===== src/rtl/usb_tx_if.sv =====
// Signal bundle between a packet source/transmit FIFO and usb_tx_engine.
// The source drives the request and FIFO head; the engine drives the pop strobe, status and USB lines.
interface usb_tx_if #(
    parameter int OCC_W = 7
);
    logic [2:0]       tx_packet;
    logic [7:0]       tx_packet_data;
    logic [OCC_W-1:0] buffer_occupancy;
    logic             get_tx_packet_data;
    logic             tx_transfer_active;
    logic             tx_error;
    logic             dplus_out;
    logic             dminus_out;

    // Handshake: tx_packet is a level request sampled only while the engine is idle. A legal
    // code is taken on the first idle clock edge; the source sees tx_transfer_active rise (or a
    // one-cycle tx_error on reject) and must drop the code before the engine is idle again, or
    // it is taken a second time. get_tx_packet_data pulses for one cycle after the engine has
    // captured tx_packet_data; the FIFO advances its head on that pulse.
    modport master (
        output tx_packet, tx_packet_data, buffer_occupancy,
        input  get_tx_packet_data, tx_transfer_active, tx_error, dplus_out, dminus_out
    );

    modport slave (
        input  tx_packet, tx_packet_data, buffer_occupancy,
        output get_tx_packet_data, tx_transfer_active, tx_error, dplus_out, dminus_out
    );
endinterface


===== src/rtl/usb_tx_engine.sv =====
// USB full-speed packet transmitter: SYNC, PID, FIFO data and CRC16, with bit stuffing,
// NRZI line coding and SE0/J end-of-packet. The current FSM state is exported on fsm_state.
module usb_tx_engine #(
    parameter int CLKS_PER_BIT   = 8,
    parameter int MAX_DATA_BYTES = 64,
    parameter int OCC_W          = $clog2(MAX_DATA_BYTES + 1)
) (
    input  logic       clk,
    input  logic       n_rst,
    usb_tx_if.slave    bus,
    output logic [2:0] fsm_state
);
    localparam logic [2:0] IDLE  = 3'd0;
    localparam logic [2:0] SYNC  = 3'd1;
    localparam logic [2:0] PID   = 3'd2;
    localparam logic [2:0] DATA  = 3'd3;
    localparam logic [2:0] CRC   = 3'd4;
    localparam logic [2:0] EOP   = 3'd5;
    localparam logic [2:0] JIDLE = 3'd6;

    localparam logic [7:0] SYNC_BYTE = 8'h80;
    localparam logic [7:0] BIT_LAST  = 8'(CLKS_PER_BIT - 1);

    logic [2:0]       state, state_n;
    logic [2:0]       pkt, pkt_n;
    logic [OCC_W-1:0] n_bytes, n_bytes_n;
    logic [OCC_W-1:0] byte_cnt, byte_cnt_n;
    logic [7:0]       clk_cnt, clk_cnt_n;
    logic [7:0]       shreg, shreg_n;
    logic [2:0]       bit_idx, bit_idx_n;
    logic [15:0]      crc, crc_n;
    logic [3:0]       crc_idx, crc_idx_n;
    logic [2:0]       ones, ones_n;
    logic             eop_cnt, eop_cnt_n;
    logic             line_j, line_j_n;
    logic             dplus, dplus_n;
    logic             dminus, dminus_n;
    logic             pop, pop_n;
    logic             err, err_n;

    logic       strobe, need_stuff, pkt_data;
    logic       req_legal, req_data, req_too_big;
    logic       send, send_bit, shift, load, start_crc, go_se0, go_j;
    logic [7:0] pid_byte;

    function automatic logic [15:0] crc_step(input logic [15:0] c, input logic d);
        return {c[14:0], 1'b0} ^ ((d ^ c[15]) ? 16'h8005 : 16'h0000);
    endfunction

    // The accept edge drives the first SYNC bit, so every later strobe is a whole bit time after it.
    assign strobe      = (state != IDLE) && (clk_cnt == BIT_LAST);
    assign need_stuff  = (ones == 3'd6) && ((state == SYNC) || (state == PID) ||
                                            (state == DATA) || (state == CRC));
    assign pkt_data    = (pkt == 3'd1) || (pkt == 3'd2);
    assign req_legal   = (bus.tx_packet != 3'd0) && (bus.tx_packet <= 3'd5);
    assign req_data    = (bus.tx_packet == 3'd1) || (bus.tx_packet == 3'd2);
    assign req_too_big = bus.buffer_occupancy > OCC_W'(MAX_DATA_BYTES);

    always_comb begin
        case (pkt)
            3'd1:    pid_byte = 8'hC3;
            3'd2:    pid_byte = 8'h4B;
            3'd3:    pid_byte = 8'hD2;
            3'd4:    pid_byte = 8'h5A;
            default: pid_byte = 8'h1E;
        endcase
    end

    always_comb begin
        state_n    = state;
        pkt_n      = pkt;
        n_bytes_n  = n_bytes;
        byte_cnt_n = byte_cnt;
        clk_cnt_n  = clk_cnt;
        shreg_n    = shreg;
        bit_idx_n  = bit_idx;
        crc_n      = crc;
        crc_idx_n  = crc_idx;
        ones_n     = ones;
        eop_cnt_n  = eop_cnt;
        line_j_n   = line_j;
        dplus_n    = dplus;
        dminus_n   = dminus;
        pop_n      = 1'b0;
        err_n      = 1'b0;
        send       = 1'b0;
        send_bit   = 1'b0;
        shift      = 1'b0;
        load       = 1'b0;
        start_crc  = 1'b0;
        go_se0     = 1'b0;
        go_j       = 1'b0;

        if (state != IDLE) begin
            clk_cnt_n = strobe ? 8'd0 : clk_cnt + 8'd1;
        end

        if (state == IDLE) begin
            if (bus.tx_packet != 3'd0) begin
                if (!req_legal || (req_data && req_too_big)) begin
                    err_n = 1'b1;
                end else begin
                    state_n    = SYNC;
                    pkt_n      = bus.tx_packet;
                    n_bytes_n  = bus.buffer_occupancy;
                    byte_cnt_n = '0;
                    clk_cnt_n  = 8'd0;
                    crc_n      = 16'hFFFF;
                    shreg_n    = SYNC_BYTE;
                    bit_idx_n  = 3'd0;
                    send       = 1'b1;
                    send_bit   = SYNC_BYTE[0];
                end
            end
        end else if (strobe) begin
            if (need_stuff) begin
                // Stuffed zero: the shifter and CRC position hold for this bit time.
                send     = 1'b1;
                send_bit = 1'b0;
            end else begin
                case (state)
                    SYNC: begin
                        if (bit_idx != 3'd7) begin
                            shift = 1'b1;
                        end else begin
                            state_n   = PID;
                            shreg_n   = pid_byte;
                            bit_idx_n = 3'd0;
                            send      = 1'b1;
                            send_bit  = pid_byte[0];
                        end
                    end
                    PID: begin
                        if (bit_idx != 3'd7)        shift     = 1'b1;
                        else if (!pkt_data)         go_se0    = 1'b1;
                        else if (n_bytes != '0)     load      = 1'b1;
                        else                        start_crc = 1'b1;
                    end
                    DATA: begin
                        if (bit_idx != 3'd7)           shift     = 1'b1;
                        else if (byte_cnt != n_bytes)  load      = 1'b1;
                        else                           start_crc = 1'b1;
                    end
                    CRC: begin
                        if (crc_idx != 4'd15) begin
                            crc_n     = {crc[14:0], 1'b0};
                            crc_idx_n = crc_idx + 4'd1;
                            send      = 1'b1;
                            send_bit  = ~crc[14];
                        end else begin
                            go_se0 = 1'b1;
                        end
                    end
                    EOP: begin
                        if (!eop_cnt) eop_cnt_n = 1'b1;
                        else          go_j      = 1'b1;
                    end
                    default: state_n = IDLE;
                endcase
            end
        end

        if (shift) begin
            shreg_n   = {1'b0, shreg[7:1]};
            bit_idx_n = bit_idx + 3'd1;
            send      = 1'b1;
            send_bit  = shreg[1];
            if (state == DATA) crc_n = crc_step(crc, shreg[1]);
        end
        if (load) begin
            state_n    = DATA;
            shreg_n    = bus.tx_packet_data;
            bit_idx_n  = 3'd0;
            byte_cnt_n = byte_cnt + OCC_W'(1);
            pop_n      = 1'b1;
            send       = 1'b1;
            send_bit   = bus.tx_packet_data[0];
            crc_n      = crc_step(crc, bus.tx_packet_data[0]);
        end
        if (start_crc) begin
            state_n   = CRC;
            crc_idx_n = 4'd0;
            send      = 1'b1;
            send_bit  = ~crc[15];
        end
        if (go_se0) begin
            state_n   = EOP;
            eop_cnt_n = 1'b0;
            dplus_n   = 1'b0;
            dminus_n  = 1'b0;
        end
        if (go_j) begin
            state_n  = JIDLE;
            line_j_n = 1'b1;
            dplus_n  = 1'b1;
            dminus_n = 1'b0;
        end
        // NRZI: a zero toggles J/K, a one holds; the ones run restarts on any zero.
        if (send) begin
            line_j_n = send_bit ? line_j : ~line_j;
            dplus_n  = line_j_n;
            dminus_n = ~line_j_n;
            ones_n   = send_bit ? ones + 3'd1 : 3'd0;
        end
    end

    always_ff @(posedge clk or negedge n_rst) begin
        if (!n_rst) begin
            state    <= IDLE;
            pkt      <= 3'd0;
            n_bytes  <= '0;
            byte_cnt <= '0;
            clk_cnt  <= 8'd0;
            shreg    <= 8'd0;
            bit_idx  <= 3'd0;
            crc      <= 16'd0;
            crc_idx  <= 4'd0;
            ones     <= 3'd0;
            eop_cnt  <= 1'b0;
            line_j   <= 1'b1;
            dplus    <= 1'b1;
            dminus   <= 1'b0;
            pop      <= 1'b0;
            err      <= 1'b0;
        end else begin
            state    <= state_n;
            pkt      <= pkt_n;
            n_bytes  <= n_bytes_n;
            byte_cnt <= byte_cnt_n;
            clk_cnt  <= clk_cnt_n;
            shreg    <= shreg_n;
            bit_idx  <= bit_idx_n;
            crc      <= crc_n;
            crc_idx  <= crc_idx_n;
            ones     <= ones_n;
            eop_cnt  <= eop_cnt_n;
            line_j   <= line_j_n;
            dplus    <= dplus_n;
            dminus   <= dminus_n;
            pop      <= pop_n;
            err      <= err_n;
        end
    end

    assign bus.dplus_out          = dplus;
    assign bus.dminus_out         = dminus;
    assign bus.get_tx_packet_data = pop;
    assign bus.tx_error           = err;
    assign bus.tx_transfer_active = (state != IDLE);
    assign fsm_state              = state;
endmodule


===== src/flat_wrapper.sv =====
// flat-port wrapper written by rule: the top's interface ports become plain ports
module usb_tx_engine_flat 
#(
    parameter int CLKS_PER_BIT   = 8,
    parameter int MAX_DATA_BYTES = 64,
    parameter int OCC_W          = $clog2(MAX_DATA_BYTES + 1)
)
  (clk, n_rst, fsm_state, bus_tx_packet, bus_tx_packet_data, bus_buffer_occupancy, bus_get_tx_packet_data, bus_tx_transfer_active, bus_tx_error, bus_dplus_out, bus_dminus_out);
  usb_tx_if #(.OCC_W(OCC_W)) bus_i ();
  input  logic clk;
  input  logic n_rst;
  output logic [2:0] fsm_state;
  input wire logic [$bits(bus_i.tx_packet)-1:0] bus_tx_packet;
  input wire logic [$bits(bus_i.tx_packet_data)-1:0] bus_tx_packet_data;
  input wire logic [$bits(bus_i.buffer_occupancy)-1:0] bus_buffer_occupancy;
  output wire logic [$bits(bus_i.get_tx_packet_data)-1:0] bus_get_tx_packet_data;
  output wire logic [$bits(bus_i.tx_transfer_active)-1:0] bus_tx_transfer_active;
  output wire logic [$bits(bus_i.tx_error)-1:0] bus_tx_error;
  output wire logic [$bits(bus_i.dplus_out)-1:0] bus_dplus_out;
  output wire logic [$bits(bus_i.dminus_out)-1:0] bus_dminus_out;
  assign bus_i.tx_packet = bus_tx_packet;
  assign bus_i.tx_packet_data = bus_tx_packet_data;
  assign bus_i.buffer_occupancy = bus_buffer_occupancy;
  assign bus_get_tx_packet_data = bus_i.get_tx_packet_data;
  assign bus_tx_transfer_active = bus_i.tx_transfer_active;
  assign bus_tx_error = bus_i.tx_error;
  assign bus_dplus_out = bus_i.dplus_out;
  assign bus_dminus_out = bus_i.dminus_out;
  usb_tx_engine #(.CLKS_PER_BIT(CLKS_PER_BIT), .MAX_DATA_BYTES(MAX_DATA_BYTES), .OCC_W(OCC_W)) u_core (.clk(clk), .n_rst(n_rst), .bus(bus_i), .fsm_state(fsm_state));
endmodule

===== config.mk =====
export PLATFORM = asap7
export DESIGN_NAME = usb_tx_engine_flat
export DESIGN_NICKNAME = d
export VERILOG_FILES = /design/src/rtl/usb_tx_if.sv /design/src/rtl/usb_tx_engine.sv /design/src/flat_wrapper.sv
export SDC_FILE = /design/constraint.sdc
export NUM_CORES = 1
export LEC_CHECK = 0
export ABC_AREA = 1
export BUFFER_PORTS_ARGS = -buffer_cell BUFx2_ASAP7_75t_R
export CAP_MARGIN = 10
export CORE_UTILIZATION = 32
export CORNER = WC
export DETAILED_ROUTE_END_ITERATION = 7
export PLACE_DENSITY_LB_ADDON = 0.3
export SYNTH_ARGS = -nofsm -noshare
export SYNTH_HDL_FRONTEND = slang
export SYNTH_SLANG_ARGS = --single-unit

===== constraint.sdc =====
# times in ps, capacitances in fF
create_clock -name clk -period 570 [get_ports clk]
set_clock_uncertainty 20 [all_clocks]
set_input_delay 85.5 -clock clk [delete_from_list [all_inputs] [get_ports clk]]
set_output_delay 85.5 -clock clk [all_outputs]
set_load 0.5 [all_outputs]

* After elaboration in Yosys (flattened, before gate mapping)
Cells that the tools add are included.
Cells by class: add/sub/neg operators 5, magnitude comparators 2, muxes and demuxes 130, reductions and logical operators 35, bitwise logic cells 9, eq/ne operators 30
Operators by type and width (count):
- $mux W16 | 12
- $mux W8 | 14
- $mux W1 | 67
- $mux W3 | 20
- $pmux W8 S4 | 1
- $xor A16 B16 Y16 | 2
- $mux W7 | 4
- $mux W4 | 6
- $reduce_bool A2 Y1 | 8
- $eq A3 B2 Y1 const B | 5
- $eq A3 B3 Y1 const B | 4
- $ne A6 B1 Y1 const B | 2
- $reduce_and A6 Y1 | 2
- $pmux W1 S2 | 5
- $eq A3 B1 Y1 const B | 3
- $reduce_bool A3 Y1 | 3
- $add A8 B1 Y8 const B | 1
- $eq A8 B3 Y1 const B | 1
- $ne A4 B1 Y1 const B | 2
- $ne A4 B4 Y1 const B | 2
- $reduce_bool A4 Y1 | 2
- $add A7 B1 Y7 const B | 1
- $gt A7 B7 Y1 const B | 1
- $ne A7 B3 Y1 const B | 1
- 24 further kinds | 42
Word-level totals: output and inout bits 8, register bits after elaboration 68

* Logic depth before layout (Yosys ltp)
word-level depth 14, mapped depth 13

* Least setup slack after synthesis
Ideal clock, no wire load.
path type reg-to-reg, start point register u_core.pkt[0], end point register u_core.shreg[1], slack -7.1 ps, library setup time 39.7 ps, arrival time 517.4 ps, clock period less this slack 577.1 ps, path buffers 1, cell stages (with the launch flop) 13, data required time 510.3 ps, cells stage by stage DFFASRHQNx1 > AND2x2 > NOR2x1 > AND2x2 > NAND2x1 > AOI21x1 > NOR2x2 > AOI21x1 > INVx3 > NOR2x2 > BUFx12f > NAND2x2 > OAI21x1
On the way: longest elaborated chain between the ends 10, elaborated cells between the ends (all ways) 17, those cells by class 6 x eq/ne; 7 x mux; 4 x reduce/logical
RTL lines:
- from (decl) | RTL line usb_tx_engine.sv:25 | logic [2:0] pkt, pkt_n;
- from (signal assigned) | RTL line usb_tx_engine.sv:227 | pkt <= pkt_n;
- $eq A3 B1 Y1 or $eq A3 B2 Y1 (tied branches) | RTL line usb_tx_engine.sv:54 | assign pkt_data = (pkt == 3'd1) || (pkt == 3'd2);
- $logic_or A1 B1 Y1 * | RTL line usb_tx_engine.sv:54
- $mux W1 * | RTL line usb_tx_engine.sv:135 | else if (!pkt_data) go_se0 = 1'b1;
- $mux W1 * | RTL line usb_tx_engine.sv:134 | if (bit_idx != 3'd7) shift = 1'b1;
- $pmux W1 S2 * | RTL line usb_tx_engine.sv:121 | case (state)
- $mux W1 * | RTL line usb_tx_engine.sv:116 | if (need_stuff) begin
- $mux W1 * | RTL line usb_tx_engine.sv:115 | end else if (strobe) begin
- $mux W1 * | RTL line usb_tx_engine.sv:98 | if (state == IDLE) begin
- $ne A4 B1 Y1 (no line), or another cell as far along
- $reduce_and A6 Y1 (no line)
- to (signal assigned) | RTL line usb_tx_engine.sv:231 | shreg <= shreg_n;
- to (decl) | RTL line usb_tx_engine.sv:29 | logic [7:0] shreg, shreg_n;
Every way passes the cells marked *; elsewhere a longest branch is shown, timed or not. A chain may end at the register's enable or synchronous reset.

* Worst setup path after layout
start point register u_core.state[1] (netlist: u_core.fsm_state[1]), end point register u_core.crc[2]
On the way: longest elaborated chain between the ends 11, elaborated cells between the ends (all ways) 27, those cells by class 4 x eq/ne; 15 x mux; 8 x reduce/logical
RTL lines:
- from (decl) | RTL line usb_tx_engine.sv:24 | logic [2:0] state, state_n;
- from (signal assigned) | RTL line usb_tx_engine.sv:226 | state <= state_n;
- $eq A3 B1 Y1 or $eq A3 B2 Y1 (tied branches) | RTL line usb_tx_engine.sv:52, usb_tx_engine.sv:121
- $logic_or A1 B1 Y1 (2 in series) | RTL line usb_tx_engine.sv:52 | assign need_stuff = (ones == 3'd6) && ((state == SYNC) || (state == PID) ||
- $logic_or A1 B1 Y1 | RTL line usb_tx_engine.sv:53 | (state == DATA) || (state == CRC));
- $logic_and A1 B1 Y1 | RTL line usb_tx_engine.sv:52
- $mux W16 | RTL line usb_tx_engine.sv:116
- $mux W16 | RTL line usb_tx_engine.sv:115
- $mux W16 | RTL line usb_tx_engine.sv:98
- $mux W16 | RTL line usb_tx_engine.sv:168 | if (state == DATA) crc_n = crc_step(crc, shreg[1]);
- $mux W16 | RTL line usb_tx_engine.sv:163 | if (shift) begin
- $mux W16 * | RTL line usb_tx_engine.sv:170 | if (load) begin
- named net u_core.crc_n[2] | RTL line usb_tx_engine.sv:31 | logic [15:0] crc, crc_n;
- to (signal assigned) | RTL line usb_tx_engine.sv:233 | crc <= crc_n;
- to (decl) | RTL line usb_tx_engine.sv:31
The timed path passes the listed nets; every way through them passes the cells marked *.

==> results.yml <==
worst_hold_path:
  hp-class: "in2async"
synth:
  yosys.area.top_type: "DFFASRHQNx1"
  synth_area_leaders: "DFFASRHQNx1 39%, NAND2x1 6.5%, NOR2x1 6.5%, OAI21x1 5.6%, INVx1 3.9%"
  yosysSeqAreaShare: 0.391
  yosys.cell_count.top_type: "DFFASRHQNx1"
  yosysWarnings: 1
  synth_async_sr_flop_share: 1.00
  synth_top_area_frac: 0.391
  synthCells: 463
  synth_common_cells: "67 x DFFASRHQNx1, 58 x INVx1, 48 x NAND2x1, 48 x NOR2x1, 31 x OAI21x1"
  synth_area_um2: 64.9
  ys_types: 43
  avgSynthCellArea_um2: 0.140
  ys.flop_type: "DFFASRHQNx1"
  ys_ff_latch: 67
placed_design:
  gp_congestion: 0.565
  placed_area_um2: 75.1
  io_buffers: 27
  dp.cells: 694
  dp_hpwl_mm: 1.01
finish:
  seq_area_um2: 25.4
  multi_input_area_um2: 34.4
  fin_cells: 741
  syn_to_final_growth_pct: 21.9
  stdcell_area_um2: 79.1
  drive_gt1_frac: 0.331
  fillCellCount: 998
  nets: 652
  n_antenna_cell: 0
sta:
  tns_ps: 0
  slew_violations: 0
  slew_headroom: 0.374
  rsz0062_at_grt: "yes"
  setup_viol: 0
  fmax_mhz: 1810
  hold_viol: 0
  whs_ps: 21.4
  fin_crit_sh: 0.971
  tightest_slew_ps: 200
  period_needed_ps: 554
setup_path:
  required_ps: 612
  rrSetupSlack_ps: 16
  path_class: "reg2reg"
  cp-start-kind: "register"
  regToRegStartpoint: "u_core.fsm_state[1]$_DFFE_PN0P_"
  crit_arrival_ps: 595
  endpoint_kind: "register"
  cp_max_fo: 5
  reg2regPathDepth: 13
  r2r-end: "u_core.crc[2]$_DFF_PN0_"
floorplanning:
  start_util: 0.326
  die-area_um2: 264
  row_count: 52
  io_pins: 28
  die_x_um: 16.2
  die_h_um: 16.2
  coreArea_um2: 199
outcome:
  outcome: "completed"
global_route:
  track_usage: 0.0615
  grt_max_degree: 42
  grt_overflow_total: 0
  grt_pass1_wl_mm: 2.04
  grt_pass1_vias: 4167
route:
  drt-pass1-iter-count: 4
  avgViaCountPerCell: 6.09
  wl_per_cell_um: 1.73
  ant_nets: 0
  drt_iter0_drc: 75
  drc_errors: 0
  vias: 4515
  routed_wl_mm: 1.28
run:
  maxCapViolations: 0
clock_network:
  htreeDepth: 3
  cts_buffers: 9
  clk_latency_ps: 94
  cts_tree: "built"
  clkSinkCount: 67
  path_clk_slew_ps: 37
  clockRootBuffer: "BUFx4"
  clockBufferDepth: 2
pwr:
  p_clk_frac: 0.417
  p_switching_uw: 59.2
  p_int_uw: 125
  p_seq_frac: 0.454
  netSwitchingFraction: 0.319
  combPwrFrac: 0.130
  p_per_area_nw_per_um2: 2340
  p_leak_uw: 0.929
  vdd_drop_max_uv: 928
area by class of cell:
type	instances	area share
Multi-Input combinational cell	309	0.435
Sequential cell	67	0.321
Timing Repair Buffer	110	0.106
Inverter	68	0.0422
Tap cell	104	0.0383
Tie cell	67	0.0370
Clock buffer	10	0.0138
Clock inverter	6	0.00755
worst max-delay path by stage:
stage	startpoint	endpoint	slack (ps)	cells after the start
after floorplan	u_core.fsm_state[2]$_DFFE_PN0P_	u_core.shreg[1]$_DFFE_PN0P_	4	13
after global placement	u_core.fsm_state[1]$_DFFE_PN0P_	u_core.crc[10]$_DFF_PN0_	8	11
after detailed placement	u_core.clk_cnt[7]$_DFF_PN0_	u_core.crc[8]$_DFF_PN0_	7	11
after CTS	u_core.pkt[1]$_DFFE_PN0P_	u_core.shreg[5]$_DFFE_PN0P_	6	10
after global routing	u_core.n_bytes[4]$_DFFE_PN0P_	u_core.fsm_state[1]$_DFFE_PN0P_	-1	12
final	u_core.fsm_state[1]$_DFFE_PN0P_	u_core.crc[2]$_DFF_PN0_	16	13
placed cells by master (no fill, tap or decap), types with 4 or more instances in the layout:
cell	count
XOR2x2	12
INVx5	4
BUFx3	5
BUFx4	9
AO32x1	6
INVx2	7
INVx1	55
NAND2x2	9
OR4x1	5
TIEHIx1	67
AO21x1	26
OAI22x1	6
OR3x1	4
DFFASRHQNx1	67
OAI21x1	31
BUFx2	101
AOI22x1	14
AOI21x1	14
OA21x2	7
AND3x1	19
XNOR2x2	10
NAND3x1	10
AND2x2	14
NOR2x1	46
NOR2x2	8
NAND2x1	48
critical path: stages (launching register included):
cell         delay (ps)
DFFASRHQNx1          98
BUFx6f               42
NAND2x2              24
BUFx2                42
NOR2x1               26
BUFx2                39
NAND2x1              33
INVx1                27
NAND2x1              30
BUFx2                43
INVx1                15
AO21x1               33
AND3x1               27
OAI22x1              21
what timing repair did:
item | CTS | global route
hold endpoints to repair | 25 | 1
setup endpoints to repair | 5 | 25
pin swaps | 0 | 4
cloned | 0 | 0
resized for setup | 1 | 4
hold buffers | 11 | 1
setup buffers | 0 | 19
state kept, by name (all words and copies together) (netlist names):
name,count
u_core.crc_idx,4
u_core.pkt,3
u_core.shreg,7
u_core.n_bytes,7
u_core.bus.tx_error,1
u_core.bus.dminus_out,1
u_core.line_j,1
u_core.crc,16
u_core.clk_cnt,8
u_core.ones,3
u_core.bus.dplus_out,1
u_core.bus.get_tx_packet_data,1
u_core.byte_cnt,7
u_core.bit_idx,3
u_core.fsm_state,3
u_core.eop_cnt,1
metrics by stage:
step | power (uW) | util | worst slack [ps]
floorplan | 102 | - | 3.76
global placement | 108 | 0.376 | 8.05
detailed placement | 108 | 0.376 | 6.76
CTS | 186 | 0.389 | 6.46
global route | 193 | 0.397 | -0.952
finish | 185 | 0.397 | 16.4
routing by layer:
metal  routed length [um]  global-route usage
M5                     25              0.0158
M4                     76              0.0175
M2                    535               0.144
M6                      0                   0
M7                      0                   0
M3                    645               0.123
power by group through the flow:
| stage | Sequential [uW] | Clock [uW] | Combinational [uW] |
|---|---|---|---|
| floorplan | 86.5 | 0 | 15.1 |
| detailed placement | 86.9 | 0 | 21.2 |
| CTS | 84.4 | 79.2 | 22.3 |
| global route | 84.1 | 83.1 | 25.5 |
| global placement | 86.8 | 0 | 21.1 |
| finish | 84.1 | 77.2 | 24.0 |
kinds of logic after synthesis:
| kind of cell | Yosys count | share of synthesized area |
|---|---|---|
| buffers and inverters | 86 | 0.0802 |
| other | 1 | 0.000674 |
| AO/OA/AOI/OAI | 113 | 0.203 |
| AND/OR/NAND/NOR | 173 | 0.268 |
| flip-flops | 67 | 0.391 |
| XOR/XNOR | 23 | 0.0570 |
Note: power is estimated with default switching activity, not from simulation.
